## src/rtl/cnn_pkg.sv

```systemverilog
// cnn_pkg: shared default widths, signed max/saturate helpers and cfg_sel encodings.
package cnn_pkg;
  localparam int CNN_DW = 16;
  localparam int CNN_CH = 4;
  localparam int CNN_FRAC = 8;
  typedef enum logic {CFG_SCALE = 1'b0, CFG_SHIFT = 1'b1} cfg_sel_e;
  function automatic logic signed [63:0] smax(input logic signed [63:0] a, input logic signed [63:0] b);
    return a > b ? a : b;
  endfunction
  function automatic logic signed [63:0] sat(input logic signed [63:0] v, input int dw);
    logic signed [63:0] hi, lo;
    hi = (64'sd1 <<< (dw - 1)) - 64'sd1;
    lo = -hi - 64'sd1;
    return v > hi ? hi : v < lo ? lo : v;
  endfunction
endpackage

```

## src/rtl/pool_bn_lane.sv

```systemverilog
// pool_bn_lane: one channel of window max plus BN affine (POOL_BN_EN) and ReLU.
module pool_bn_lane
  import cnn_pkg::*;
#(
  parameter int DW = CNN_DW,
  parameter int FRAC = CNN_FRAC
) (
  input  logic signed [DW-1:0] lb,
  input  logic signed [DW-1:0] hr,
  input  logic signed [DW-1:0] x,
  input  logic signed [DW-1:0] s1,
`ifdef POOL_BN_EN
  input  logic signed [DW-1:0] scale,
  input  logic signed [DW-1:0] shift,
`endif
  output logic signed [DW-1:0] mx2,
  output logic signed [DW-1:0] mx3,
  output logic signed [DW-1:0] y
);
  logic signed [63:0] p;
  always_comb begin
    mx2 = DW'(smax(64'(hr), 64'(x)));
    mx3 = DW'(smax(64'(lb), 64'(mx2)));
`ifdef POOL_BN_EN
    p = 64'(s1) * 64'(scale) + (64'sd1 <<< (FRAC - 1));
    p = sat((p >>> FRAC) + 64'(shift), DW);
`else
    p = 64'(s1);
`endif
    y = p < 0 ? '0 : DW'(p);
  end
endmodule

```

## src/rtl/pool_bn_relu_stream.sv

```systemverilog
// pool_bn_relu_stream: streaming 2x2/2 max-pool -> per-channel BN -> ReLU.
// BN coefficients and cfg_* ports are only live when POOL_BN_EN is defined.
module pool_bn_relu_stream
  import cnn_pkg::*;
#(
  parameter int DW = CNN_DW,
  parameter int CH = CNN_CH,
  parameter int IMG_W = 32,
  parameter int IMG_H = 32,
  parameter int FRAC = CNN_FRAC,
  localparam int CHW = CH > 1 ? $clog2(CH) : 1,
  localparam int CW = $clog2(IMG_W),
  localparam int RW = $clog2(IMG_H),
  localparam int LW = IMG_W > 2 ? $clog2(IMG_W / 2) : 1
) (
  input  logic             clk,
  input  logic             rst,
  input  logic             s_valid,
  output logic             s_ready,
  input  logic [CH*DW-1:0] s_data,
  input  logic             s_last,
  output logic             m_valid,
  input  logic             m_ready,
  output logic [CH*DW-1:0] m_data,
  output logic             m_last,
  input  logic             cfg_we,
  input  logic             cfg_sel,
  input  logic [CHW-1:0]   cfg_ch,
  input  logic [DW-1:0]    cfg_data,
  output logic             frame_err
);
  if (IMG_W % 2 != 0) begin : g_bad_w
    $error("IMG_W must be even");
  end
  if (IMG_H % 2 != 0) begin : g_bad_h
    $error("IMG_H must be even");
  end
  logic en, acc, col_wrap, at_end;
  logic [CW-1:0] col_q, col_d;
  logic [RW-1:0] row_q, row_d;
  logic [CH*DW-1:0] hreg_q, hreg_d, s1_data_q, s1_data_d, m_data_q, m_data_d;
  logic [CH*DW-1:0] lbuf_rd, mx2, mx3, y;
  logic s1_valid_q, s1_valid_d, s1_last_q, s1_last_d;
  logic m_valid_q, m_valid_d, m_last_q, m_last_d, frame_err_q, frame_err_d;
  logic [CH*DW-1:0] lbuf [IMG_W/2];
  logic [LW-1:0] lbuf_idx;
  assign lbuf_idx = LW'(col_q >> 1);
  assign lbuf_rd = lbuf[lbuf_idx];
  assign s_ready = en;
  assign m_valid = m_valid_q;
  assign m_data = m_data_q;
  assign m_last = m_last_q;
  assign frame_err = frame_err_q;
  always_comb begin
    en = ~m_valid_q | m_ready;
    acc = s_valid & en;
    col_wrap = col_q == CW'(IMG_W - 1);
    at_end = col_wrap && row_q == RW'(IMG_H - 1);
    col_d = acc ? (s_last || col_wrap ? '0 : col_q + CW'(1)) : col_q;
    row_d = acc ? (s_last || at_end ? '0 : col_wrap ? row_q + RW'(1) : row_q) : row_q;
    hreg_d = acc && !col_q[0] ? s_data : hreg_q;
    frame_err_d = frame_err_q | (acc & s_last & ~at_end);
    s1_valid_d = en ? acc & row_q[0] & col_q[0] : s1_valid_q;
    s1_data_d = en ? mx3 : s1_data_q;
    s1_last_d = en ? at_end : s1_last_q;
    m_valid_d = en ? s1_valid_q : m_valid_q;
    m_last_d = en ? s1_valid_q & s1_last_q : m_last_q;
    m_data_d = en && s1_valid_q ? y : m_data_q;
  end
  always_ff @(posedge clk) begin
    if (rst) begin
      col_q <= '0;
      row_q <= '0;
      hreg_q <= '0;
      s1_valid_q <= 1'b0;
      s1_data_q <= '0;
      s1_last_q <= 1'b0;
      m_valid_q <= 1'b0;
      m_last_q <= 1'b0;
      m_data_q <= '0;
      frame_err_q <= 1'b0;
    end else begin
      col_q <= col_d;
      row_q <= row_d;
      hreg_q <= hreg_d;
      s1_valid_q <= s1_valid_d;
      s1_data_q <= s1_data_d;
      s1_last_q <= s1_last_d;
      m_valid_q <= m_valid_d;
      m_last_q <= m_last_d;
      m_data_q <= m_data_d;
      frame_err_q <= frame_err_d;
    end
  end
  // Row 0 of each pair always writes before row 1 reads, so no reset is needed here.
  always_ff @(posedge clk) begin
    if (acc && !row_q[0] && col_q[0]) lbuf[lbuf_idx] <= mx2;
  end
`ifdef POOL_BN_EN
  logic [DW-1:0] scale_q [CH], scale_d [CH], shift_q [CH], shift_d [CH];
  always_comb begin
    scale_d = scale_q;
    shift_d = shift_q;
    if (cfg_we && int'(cfg_ch) < CH) begin
      if (cfg_sel == CFG_SHIFT) shift_d[cfg_ch] = cfg_data;
      else scale_d[cfg_ch] = cfg_data;
    end
  end
  always_ff @(posedge clk) begin
    if (rst) begin
      scale_q <= '{default: DW'(1 << FRAC)};
      shift_q <= '{default: '0};
    end else begin
      scale_q <= scale_d;
      shift_q <= shift_d;
    end
  end
`else
  logic unused_cfg;
  assign unused_cfg = ^{cfg_we, cfg_sel, cfg_ch, cfg_data};
`endif
  for (genvar i = 0; i < CH; i++) begin : g_lane
    pool_bn_lane #(.DW(DW), .FRAC(FRAC)) u_lane (
      .lb(lbuf_rd[i*DW +: DW]),
      .hr(hreg_q[i*DW +: DW]),
      .x(s_data[i*DW +: DW]),
      .s1(s1_data_q[i*DW +: DW]),
`ifdef POOL_BN_EN
      .scale(scale_q[i]),
      .shift(shift_q[i]),
`endif
      .mx2(mx2[i*DW +: DW]),
      .mx3(mx3[i*DW +: DW]),
      .y(y[i*DW +: DW])
    );
  end
endmodule

```

## config.mk

```make
export PLATFORM = asap7
export DESIGN_NAME = pool_bn_relu_stream
export DESIGN_NICKNAME = d
export VERILOG_FILES = /design/src/rtl/cnn_pkg.sv /design/src/rtl/pool_bn_lane.sv /design/src/rtl/pool_bn_relu_stream.sv
export SDC_FILE = /design/constraint.sdc
export NUM_CORES = 1
export LEC_CHECK = 0
export ABC_AREA = 1
export BUFFER_PORTS_ARGS = -buffer_cell BUFx2_ASAP7_75t_R
export CORE_MARGIN = 1
export CORE_UTILIZATION = 45
export CORNER = BC
export DETAILED_ROUTE_END_ITERATION = 8
export PLACE_DENSITY = 0.7
export SLEW_MARGIN = 20
export SYNTH_ARGS = -nofsm -noshare
export SYNTH_HDL_FRONTEND = slang
export SYNTH_SLANG_ARGS = --single-unit
```

## constraint.sdc

```tcl
# times in ps, capacitances in fF
create_clock -name clk -period 490 [get_ports clk]
set_clock_uncertainty 10 [all_clocks]
set_input_delay 49 -clock clk [delete_from_list [all_inputs] [get_ports clk]]
set_output_delay 49 -clock clk [all_outputs]
set_load 2 [all_outputs]
```

# Word-level counts from Yosys, hierarchy flattened
# Memories as Yosys holds them, arrays and structs flattened. A register that Yosys moved wholly into a read port is not among the register bits.
# Cells that the tools add are included.
word_totals:
  reg_bits: 207
  mem_bits_rw: 1024
  input_bits: 89
  output_inout_bits: 68
  word_cells: 67
  n_memories: 1
classes:
  addsub: 2
  magnitude_cmp: 12
  eq_ne: 2
  n_mux: 19
  bitwise: 10
  n_reduce_logical: 11
memory_table:
  columns: ["memory", "depth", "width", "read_ports", "rd_ports_with_merged_regs", "write_ports", "line", "source"]
  rows:
  - ["lbuf", 16, 64, 1, 1, 1, "pool_bn_relu_stream.sv:45", "logic [CH*DW-1:0] lbuf [IMG_W/2];"]
op_table:
  columns: ["operator", "n"]
  rows:
  - ["2-to-1 mux 16 bit", 12]
  - ["greater-than comparator 16 bit", 8]
  - ["less-than comparator 16 x 1 -> 1 bit, second input constant", 4]
  - ["2-to-1 mux 5 bit", 3]
  - ["adder 5 x 1 -> 5 bit, second input constant", 2]
  - ["== test 5 bit, second input constant", 2]
  - ["2-to-1 mux 4 bit", 2]
  - ["bitwise AND 1 bit", 6]
  - ["logical AND 1 bit", 5]
  - ["zero test 1 bit", 2]
  - ["logical OR 1 bit", 2]
  - ["2-to-1 mux 1 bit", 2]
  - ["NOT 1 bit", 2]
  - ["bitwise OR 1 bit", 2]
  - ["AND reduction 2 bit", 1]
  - ["nonzero test 2 bit", 1]

# Logic depth before layout (Yosys ltp)
# Gate-level depths: netlist (run 1).
logic_depth:
  depth_word: 7
  depth_mapped: 24
  ltp_nobuf: 22

# By module
# Synthesis (run 1) repeated with hierarchy kept, for this count alone.
unflattened:
  cells_unflattened: 10385
  area_unflattened_um2: 1167.683
by_module_without_submodules:
  columns: ["mod", "instances", "cells_each", "area_each_um2", "seq_area_each_um2"]
  rows:
  - ["pool_bn_relu_stream", 1, 8541, 994.998, 360.126]
  - ["pool_bn_lane", 4, 461, 43.171, 0.000]

# Worst setup path before layout (run 1)
# No wires, ideal clock.
synth_path:
  kind: "input to register"
  from: "input port s_data[37]"
  to: "register s1_data_q[46]"
  setup_time_ps: 15.2
  arrival_ps: 385.2
  required_ps: 464.8
  slack_ps: 79.5
  cell_stages: 23
  path_buffers: 3
  cell_sequence: "BUFx3 -> XNOR2x1 -> NOR2x1 -> INVx1 -> NOR2x1 -> NAND3x1 -> OAI21x1 -> INVx2 -> NAND2x1 -> BUFx6f -> NOR2x1 -> OAI21x1 -> NAND2x1 -> NAND2x1 -> NOR2x1 -> NAND2x1 -> INVx1 -> NAND2x1 -> AOI21x1 -> INVx3 -> BUFx6f -> NAND2x1 -> AOI21x1"
synth_via:
  elab_chain_cells: 4
synth_rtl:
  columns: ["item", "line", "source"]
  rows:
  - ["from (decl)", "pool_bn_relu_stream.sv:20", "input logic [CH*DW-1:0] s_data,"]
  - ["greater-than comparator 16 bit", "cnn_pkg.sv:8", "return a > b ? a : b;"]
  - ["2-to-1 mux 16 bit *", "cnn_pkg.sv:8", null]
  - ["greater-than comparator 16 bit", "cnn_pkg.sv:8", null]
  - ["2-to-1 mux 16 bit *", "cnn_pkg.sv:8", null]
  - ["to (signal assigned)", "pool_bn_relu_stream.sv:87", "s1_data_q <= s1_data_d;"]
  - ["to (decl)", "pool_bn_relu_stream.sv:41", "logic [CH*DW-1:0] hreg_q, hreg_d, s1_data_q, s1_data_d, m_data_q, m_data_d;"]
# Every way passes the cells marked *; elsewhere a longest branch is shown, timed or not.
# A chain may end at the register's enable or synchronous reset.

==> out/qor.csv, run 1 <==
stage,metric,value,unit
drt,wl_per_cell,2.64,um
yosys,ys_seq_elements,1231,
outcome,outcome,"complete, no violations",
clocking,cts_tree,built,
critical_path,ff2ff_path_depth,17,
drt,viasPerCell,8.10,
critical_path,cp_slowest_cell,DFFHQNx3,
clocking,cts_inserted_buffers,59,
clocking,clk_pin_slew,20,ps
global_routing,grt_usage,10.9,%
clocking,h-tree-depth,2,
clocking,clk_latency,84,ps
sta,fin_crit,463,ps
power_and_ir_drop,vdd_drop_max,4.78,mV
power_and_ir_drop,powerDensity,10200,mW/mm2
sta,fmaxAchievable,2160,MHz
clocking,cts_root_buf,BUFx16f,
drt,wirelength,20600,um
clocking,post-cts-setup-buffers,0,
critical_path,path_common_cell,AOI21x1,
drt,antenna_left,0,
layout,layout-drive-gt1-share,14.5,%
sta,fin_crit_sh,94.4,%
critical_path,cp_max_fo,81,
layout,final_cell_mix,"AO21x1 (2,210), NOR2x1 (1,383), DFFHQNx1 (1,227)",
sta,slew_headroom,30.7,%
layout,final_util,47.4,%
layout,diodes,0,
critical_path,cp_data_arrival_time,516,ps
placement,dp_hpwl,12900,um
job,maxCapViolations,0,
critical_path,crit_type,reg -> reg,
yosys,avgSynthCellArea,0.123,um2
sta,setup_slack,27.4,ps
yosys,netlist_area,908,um2
clocking,clock_path_buffers,3,
yosys,yosysWarnings,1,
clocking,hold_buffers,202,
layout,finalNonFillerCells,7800,
placement,place_ws,38.3,ps
global_routing,grt_max_degree,82,
placement,io_buffers,132,
drt,drt_iter0_drc,1476,
sta,grt_setup_unrepaired,false,
floorplan,die_w,46.9,um
drt,dr_wl_m4,2170,um
critical_path,crit_chain,BUFx6f -> AO21x1 -> AO21x1 -> AO21x1 -> AOI21x1 -> NOR2x1 -> INVx1 -> OAI21x1 -> NAND2x1 -> NOR2x1 -> INVx1 -> NOR2x1 -> NAND2x1 -> OAI21x1 -> AOI21x1 -> AOI21x1 -> AOI21x1,
yosys,synth_cell_types,35,
placement,gp_congestion,0.571,
floorplan,ios,157,
placement,dp_cells,7489,
drt,first_pass_iters,4,
sta,holdWs,15.2,ps
critical_path,rrSetupSlack,27,ps
global_routing,grt_first_pass_wirelength,31300,um
critical_path,crit_path_end_kind,flip-flop,
worst_hold_path,hp-class,in -> reg,
critical_path,critPathLaunchType,flip-flop,
global_routing,grt_pass1_vias,56413,
floorplan,rows,166,
clocking,cts_sinks,1231,
sta,hold_viol_final,0,
sta,setup_violations,0,
drt,vias,63154,
drt,drcViolationCount,0,
floorplan,initial_utilization,45.1,%
floorplan,die_h,46.9,um
sta,drv_slew,0,
sta,finalSetupTns,0,ps
layout,layout_commonest_cell,AO21x1,
sta,worst_pin_slew,222,ps
drt,drt-m2-wl,8440,um
layout,syn_to_final_growth,5.08,%
floorplan,die_area,0.00220,mm2
yosys,seq_area_frac_synth,39.5,%
global_routing,grt_overflow,0,
floorplan,coreArea,0.00201,mm2
critical_path,worstReg2RegEnd,s1_data_q[9],
critical_path,required,543,ps
critical_path,critPathCapture,s1_data_q[9],
power_and_ir_drop,p_leak,629,nW
critical_path,cpPeakStageDelay,65,ps
layout,nets,7425,
yosys,syn_inst,7384,
clocking,ctsResizeCount,0,
drt,wl_m3,9760,um
[sequential cells by signal, summed over array words and instances, names as in the netlist, named ones only]
register	flops
s1_valid_q	1
m_data	60
m_last	1
col_q	5
row_q	5
frame_err	1
lbuf	1024
s1_last_q	1
m_valid	1
hreg_q	64
s1_data_q	64
[per-layer routing]
metal	global-route usage (%)	up-vias	part of all wire, %
M7	0	-	0
M2	28.1	34949	41
M1	-	24415	-
M3	21.9	3587	47
M4	2.01	203	11
M5	1.07	0	1.2
M6	0	0	0
[worst min path at each step]
stage | from | endpoint | slack [ps] | depth (start not counted)
floorplan | hreg_q[50] | hreg_q[50] | 32 | 1
detailed placement | hreg_q[50] | hreg_q[50] | 34 | 1
CTS | s_data[16] | hreg_q[16] | 0.2 | 5
global route | s_data[14] | hreg_q[14] | 8 | 4
global placement | hreg_q[50] | hreg_q[50] | 33 | 1
finish | s_data[14] | hreg_q[14] | 15 | 4
[worst max-delay path, delay by kind of cell, from the launching register on]
family	cells	cell delay, ps
simple gates	5	70
compound gates	9	191
flops	1	65
buf+inv	3	58
[cell type report]
cell class / count / area [um2]
Fill cell: 9437 / 1060
Multi-Input combinational cell: 5144 / 487
Sequential cell: 1231 / 359
Timing Repair Buffer: 511 / 44.1
Clock buffer: 90 / 31.6
Inverter: 385 / 17.2
Tap cell: 416 / 12.1
Clock inverter: 19 / 2.90
Tie cell: 4 / 0.175
[kinds of logic after synthesis]
group / share of synthesized area, %
other: 0.00482
AND/OR/NAND/NOR: 20.5
XOR/XNOR: 1.19
adder cells (fa/ha/maj): 0.173
flip-flops: 39.5
AO/OA/AOI/OAI: 31.6
buffers and inverters: 6.97
[synthesized netlist by cell type, drive strengths merged]
cell type     n  area, um2
AO21       2210        193
NOR2       1389        122
DFFHQN     1231        359
BUF         623       46.2
INV         385       17.0
NAND2       333       29.2
AOI21       283       33.0
OAI21       222       25.9
OA21        188       19.2
AND2        132       11.5
AND3        124       10.8
NAND3        69       11.1
AOI211       46       8.05
XOR2         34       5.45
XNOR2        33       5.31
OA211        23       2.68
AOI22        22       3.21
MAJ          12       1.57
NOR3         10       1.60
OAI22         5      0.729
AND4          2      0.204
AO22          2      0.262
AO32          2      0.233
OR2           2      0.175
OR5           1      0.117
TIELO         1     0.0437
[report_power, final]
part           switching, W  total, W  internal, W
logic               0.00137   0.00220     0.000827
clock network       0.00139   0.00334      0.00196
registers          0.000148   0.00423      0.00408
[stage by stage]
step	area [um2]	power, W
detailed placement	904	0.00651
finish	954	0.00977
CTS	954	0.00978
global route	954	0.00998
floorplan	908	0.00626
global placement	904	0.00649
No activity file was read; power rests on OpenSTA's default activity.
==> run 2: changes to the inputs <==
ABC_AREA = not set   (was 1)
SLEW_MARGIN = not set   (was 20)
SYNTH_HIERARCHICAL = 1   (was not set)
SYNTH_MINIMUM_KEEP_SIZE = 0   (was not set)
==> run 2 against run 1 <==
Effect of this change:
- the run now ends with setup timing unresolved
- power increased by 4.4%
- critical path depth increased by 1
- combinational power increased by 20%
- sequential share of layout area decreased by 1.3 points
- largest cell class unchanged
- routed wire length increased by 10%
- fmax decreased by 8.6%
- worst setup slack got worse by 44 ps
- critical endpoint is now s1_data_q[13]
- non-clock buffer count increased by 185
==> out/qor.csv, run 2 <==
stage,metric,value,unit
drt,drt_iter0_drc,2136,
global_routing,grt_usage,11.5,%
sta,fin_crit_sh,103,%
power_and_ir_drop,powerDensity,10300,mW/mm2
yosys,syn_nets,7781,
floorplan,rows,168,
yosys,seq_area_frac_synth,38.4,%
power_and_ir_drop,vdd_drop_max,5.52,mV
critical_path,cp_data_arrival_time,566,ps
power_and_ir_drop,seq_power_share,41.6,%
power_and_ir_drop,p_comb_share,26.0,%
global_routing,grtUsagem2,28.5,%
critical_path,critPathLaunchType,flip-flop,
outcome,outcome,"finished, violations left",
floorplan,initial_utilization,45.3,%
sta,worst_pin_slew,229,ps
power_and_ir_drop,p_total,0.0102,W
drt,antenna_left,0,
layout,nets,7818,
placement,placed_area,940,um2
sta,setup_violations,59,
layout,diodes,0,
yosys,yosysWarnings,36,
drt,first_pass_iters,5,
power_and_ir_drop,internal_power,0.00749,W
drt,drcViolationCount,0,
critical_path,path_buf_inv,4,
worst_hold_path,hold_start,s_data[14],
power_and_ir_drop,switching_share,26.6,%
outcome,violations,setup timing,
floorplan,coreArea,0.00207,mm2
yosys,yosys.area.top_type,DFFHQNx1,
clocking,clk_latency,81,ps
sta,fin_crit,506,ps
layout,layout-drive-gt1-share,30.3,%
drt,wl_per_cell,2.77,um
floorplan,die_w,47.7,um
sta,drv_slew,0,
global_routing,grt_overflow,0,
clocking,cts_inserted_buffers,60,
critical_path,crit_path_end_kind,flip-flop,
layout,final_cell_mix,"DFFHQNx1 (1,232), INVx1 (1,076), AO21x1 (1,020)",
yosys,netlist_area,939,um2
floorplan,ios,157,
power_and_ir_drop,p_sw,0.00271,W
placement,io_buffers,136,
critical_path,cp_slowest_cell,DFFHQNx3,
critical_path,required,549,ps
yosys,synthFlopType,DFFHQNx1,
critical_path,cpPeakStageDelay,59,ps
yosys,async_flop_share,0,%
critical_path,crit_chain,BUFx4f -> BUFx6f -> BUFx6f -> OA211x2 -> OA33x2 -> OA211x2 -> NAND2x1 -> AO21x1 -> AND4x1 -> AND5x1 -> AOI22x1 -> OA221x2 -> MAJx3 -> BUFx6f -> OR3x1 -> OA21x2 -> OR2x2 -> OA211x2,
yosys,synth_top_area_share,38.4,%
clocking,clk_pin_slew,17,ps
global_routing,grt_use_m4,2.25,%
floorplan,die_area,0.00227,mm2
layout,layout_commonest_cell,DFFHQNx1,
critical_path,crit_family,compound AO/OA/AOI/OAI gates,
critical_path,crit_type,reg -> reg,
worst_hold_path,hp-class,in -> reg,
global_routing,grt_use_m3,23.7,%
sta,setup_slack,-16.2,ps
global_routing,grt_pass1_vias,60269,
yosys,synth_cell_types,50,
global_routing,grt_first_pass_wirelength,33800,um
power_and_ir_drop,p_clk_share,32.4,%
yosys,syn_inst,7692,
global_routing,grt_max_degree,127,
layout,top_register,lbuf,
power_and_ir_drop,p_leak,701,nW
critical_path,cp_max_fo,34,
sta,hold_viol_final,0,
drt,wirelength,22700,um
clocking,cts_tree,built,
floorplan,die_h,47.7,um
sta,grt_setup_unrepaired,true,
clocking,h-tree-depth,2,
clocking,clock_path_buffers,3,
yosys,yosysMostFrequentCell,DFFHQNx1,
placement,dp_hpwl,13600,um
yosys,netlist_top_cells_count,"DFFHQNx1 (1,235), INVx1 (1,085), AO21x1 (1,020), OA211x2 (744), NAND2x1 (676)",
clocking,cts_root_buf,BUFx16f,
yosys,synthTopCellsByArea,"DFFHQNx1 (38%), AO21x1 (9.5%), OA211x2 (9.2%)",
layout,finish.instance_area,991,um2
placement,gp_congestion,0.567,
layout,largest_reg_flops,1024,
global_routing,busiest_layer,M2,
drt,viasPerCell,8.54,
yosys,avgSynthCellArea,0.122,um2
layout,syn_to_final_growth,5.55,%
yosys,ys_seq_elements,1235,
drt,vias,69989,
job,maxCapViolations,0,
sta,slew_headroom,28.4,%
clocking,cts_sinks,1235,
sta,fmaxAchievable,1980,MHz
-- run 2: cell types whose count changed after synthesis, sizes merged, moves of 346 or more --
cell,previous run,this run
NOR2,1389,79
AO21,2210,1200
OA211,23,744
INV,385,1086
AND3,124,495
NAND2,333,679
-- run 2: final timing paths --
check	endpoint	slack (ps)	cells after the start
worst max-delay path	s1_data_q[13]	-16	18
worst min-delay path	hreg_q[14]	10	4
worst max register to register	s1_data_q[13]	-16	18
worst min register to register	lbuf[9][63]	35	2
-- run 2: worst reg2reg max path, stage delays in order (launching register included) --
cell      delay (ps)
DFFHQNx3          59
BUFx4f            24
BUFx6f            19
BUFx6f            23
OA211x2           52
OA33x2            29
OA211x2           35
NAND2x1           19
AO21x1            14
AND4x1            23
AND5x1            34
AOI22x1            9
OA221x2           24
MAJx3             28
BUFx6f            17
OR3x1             21
OA21x2            13
OR2x2             16
OA211x2           26
-- run 2: routing by layer --
metal,wire [um],vias up
M1,-,26208
M2,8350,38615
M3,11000,4880
M4,3030,284
M5,310,2
M6,4,0
M7,0,-
-- run 2: area by class of cell --
class / instances / area, um2
sequential: 1235 / 360
tie: 4 / 0.175
clock buffer: 92 / 31.4
timing repair buffer: 696 / 65.3
clock inverter: 16 / 2.19
tap: 421 / 12.3
multi-input combinational: 4646 / 471
fill: 9889 / 1080
inverter: 1086 / 47.7
-- run 2: through the flow --
step / worst slack, ps / util (%) / std cells / setup TNS, ps / hold slack (ps)
6_report: -16.2 / 47.9 / 8196 / -569 / 10.2
5_1_grt: -22.8 / 47.9 / 8196 / -926 / 4.23
4_1_cts: -10.0 / 47.8 / 8188 / -323 / 0.0931
3_5_place_dp: -12.3 / 45.4 / 7898 / -454 / 32.2
3_3_place_gp: -9.73 / 45.4 / 7898 / -379 / 31.0
2_1_floorplan: -0.732 / - / 7692 / -27.6 / 29.4
-- run 2: kinds of logic (layout without fill, tap and decap cells) --
family	Yosys count	in the layout	synth area share, %
AO/OA/AOI/OAI	2839	2839	32.3
buffers and inverters	1812	1890	11.6
AND/OR/NAND/NOR	1712	1715	16.3
flip-flops	1235	1235	38.4
XOR/XNOR	62	62	1.07
adder cells (fa/ha/maj)	28	30	0.398
other	4	4	0.0186
-- run 2: power by group through the flow --
stage | sequential, W | clock (W) | combinational, W
after global routing | 0.00425 | 0.00341 | 0.00275
after CTS | 0.00425 | 0.00331 | 0.00261
after floorplan | 0.00437 | 0 | 0.00218
final | 0.00424 | 0.00331 | 0.00265
after global placement | 0.00438 | 0 | 0.00254
after detailed placement | 0.00438 | 0 | 0.00255
-- run 2: what timing repair did --
action | in CTS | in global routing
setup endpoints to repair | 50 | 60
setup buffers | 8 | 4
hold buffers | 167 | 0
endpoints found under the hold margin | 75 | 0
pin swaps | 15 | 36
cloned | 7 | 5
resized for setup | 35 | 29
==> run 3: changes to the inputs <==
TNS_END_PERCENT = 10   (was not set)
==> run 3 against run 2 <==
Effect of this change:
- first-iteration DRC count is 1.9% higher
- critical endpoint is now s1_data_q[60]
- power is 0.14% lower
- sequential power hardly changed
- the run still ends with setup timing unresolved
- sequential share of layout area hardly changed
- clock-buffer cell count stayed put
- final cell count is 0.12% lower
==> out/qor.csv, run 3 (same netlist as run 2, synthesis figures left out) <==
stage,metric,value,unit
outcome,violations,setup timing,
clocking,clk_pin_slew,18,ps
floorplan,die_h,47.7,um
placement,io_buffers,136,
layout,fillers,9892,
drt,drcViolationCount,0,
layout,syn_to_final_growth,5.50,%
layout,largest_reg_flops,1024,
drt,wirelength,22600,um
power_and_ir_drop,powerDensity,10300,mW/mm2
layout,multi_input_area,471,um2
critical_path,cp_max_fo,30,
global_routing,grt_overflow,0,
sta,worst_pin_slew,252,ps
clocking,cts_inserted_buffers,60,
layout,layout_commonest_cell,DFFHQNx1,
global_routing,grt_pass1_vias,60254,
drt,vias,69552,
layout,layout-drive-gt1-share,30.3,%
sta,drv_slew,0,
critical_path,critPathLaunchType,flip-flop,
floorplan,rows,168,
sta,fmaxAchievable,1970,MHz
critical_path,ff2ff_path_depth,17,
critical_path,rrSetupSlack,-19,ps
job,maxCapViolations,0,
placement,gp_congestion,0.567,
sta,hold_viol_final,0,
layout,final_cell_mix,"DFFHQNx1 (1,232), INVx1 (1,073), AO21x1 (1,020)",
layout,diodes,0,
layout,nets,7808,
global_routing,grt_first_pass_wirelength,33700,um
outcome,outcome,"finished, violations left",
critical_path,cp_data_arrival_time,570,ps
critical_path,crit_family,compound AO/OA/AOI/OAI gates,
critical_path,required,551,ps
clocking,clock_path_buffers,3,
clocking,cts_root_buf,BUFx16f,
critical_path,crit_cells,17,
floorplan,die_area,0.00227,mm2
global_routing,grt_max_degree,127,
placement,placed_area,940,um2
sta,setup_slack,-18.9,ps
critical_path,crit_path_end_kind,flip-flop,
drt,drt_iter0_drc,2177,
layout,finish.instance_area,990,um2
critical_path,crit_type,reg -> reg,
power_and_ir_drop,p_total,0.0102,W
drt,antenna_left,0,
global_routing,grt_usage,11.5,%
clocking,h-tree-depth,2,
clocking,clk_latency,80,ps
drt,first_pass_iters,5,
clocking,cts_sinks,1235,
critical_path,crit_chain,BUFx6f -> BUFx4f -> BUFx10 -> OA211x2 -> OR3x1 -> OA211x2 -> NAND2x1 -> AO21x1 -> AND4x1 -> AND5x1 -> AOI22x1 -> OA221x2 -> MAJx2 -> OR3x1 -> OA21x2 -> OR2x2 -> OA211x2,
worst_hold_path,hp-class,in -> reg,
sta,fin_crit,509,ps
placement,dp_hpwl,13600,um
layout,ff_latch_area,360,um2
floorplan,coreArea,0.00207,mm2
sta,grt_setup_unrepaired,true,
critical_path,critPathCapture,s1_data_q[60],
sta,setup_violations,60,
critical_path,worstReg2RegEnd,s1_data_q[60],
floorplan,initial_utilization,45.3,%
critical_path,cp_slowest_cell,DFFHQNx3,
sta,fin_crit_sh,104,%
critical_path,path_buf_inv,3,
drt,viasPerCell,8.50,
power_and_ir_drop,p_leak,701,nW
critical_path,cpPeakStageDelay,60,ps
floorplan,ios,157,
floorplan,die_w,47.7,um
drt,wl_per_cell,2.77,um
clocking,cts_tree,built,
sta,slew_headroom,21.4,%
critical_path,path_common_cell,OA211x2,
layout,top_register,lbuf,
power_and_ir_drop,vdd_drop_max,5.49,mV
[run 3: changes by cell type in the layout (fill, tap and decap cells not counted), moves of 3 or more]
cell	previous run	this run
INVx2	8	11
BUFx6f	104	91
INVx1	1076	1073
BUFx12f	12	16
BUFx4f	14	17
BUFx3	270	266
[run 3: worst min path at each step]
stage / start / endpoint / slack [ps] / cells after the start
after floorplan: s1_valid_q / m_valid / 29 / 1
after global placement: s1_valid_q / m_valid / 31 / 1
after detailed placement: s1_valid_q / m_valid / 32 / 1
after CTS: s_data[6] / hreg_q[6] / 0.09 / 4
after global routing: s_data[13] / hreg_q[13] / 4 / 4
final: s_data[14] / hreg_q[14] / 10 / 4
[run 3: through the flow]
| stage | hold WS [ps] | worst slack (ps) | util (%) | TNS (ps) | cells |
|---|---|---|---|---|---|
| after CTS | 0.0931 | -11.8 | 47.7 | -271 | 8178 |
| after global routing | 4.23 | -22.4 | 47.8 | -1092 | 8186 |
| final | 9.95 | -18.9 | 47.8 | -794 | 8186 |
| after detailed placement | 32.2 | -12.3 | 45.4 | -454 | 7898 |
| after floorplan | 29.4 | -0.732 | - | -27.6 | 7692 |
| after global placement | 31.0 | -9.73 | 45.4 | -379 | 7898 |
[run 3: layout make-up]
cell class	count	area share [%]
multi-input combinational	4645	47.6
sequential	1235	36.4
inverter	1086	4.82
timing repair buffer	687	6.55
clock inverter	16	0.221
clock buffer	92	3.17
tie	4	0.0177
tap	421	1.24
[run 3: where the power goes]
part	switching, W	leakage, nW	total [W]	internal (W)
Combinational	0.00120	485	0.00264	0.00144
Sequential	0.000121	183	0.00424	0.00412
Clock	0.00138	33.2	0.00330	0.00193
[run 3: worst min-delay path: stages]
cell and delay [ps]:
BUFx2 10, BUFx2 14, BUFx3 13, OA211x2 21
[run 3: routing by layer]
metal  global-route usage, %  vias to the layer above  wire length [um]
M6                         0                        0                 5
M4                      2.28                      268              3020
M7                         0                        -                 0
M5                      1.16                        2               301
M1                         -                    26188                 -
M3                      23.7                     4811             11000
M2                      28.4                    38283              8290
[run 3: timing repair]
item | 4_1_cts | 5_1_grt
hold buffers | 167 | 0
endpoints found under the hold margin | 75 | 0
setup buffers | 2 | 4
resized for setup | 9 | 49
endpoints found under the setup margin | 50 | 60
cloned | 3 | 6
pin swaps | 1 | 37
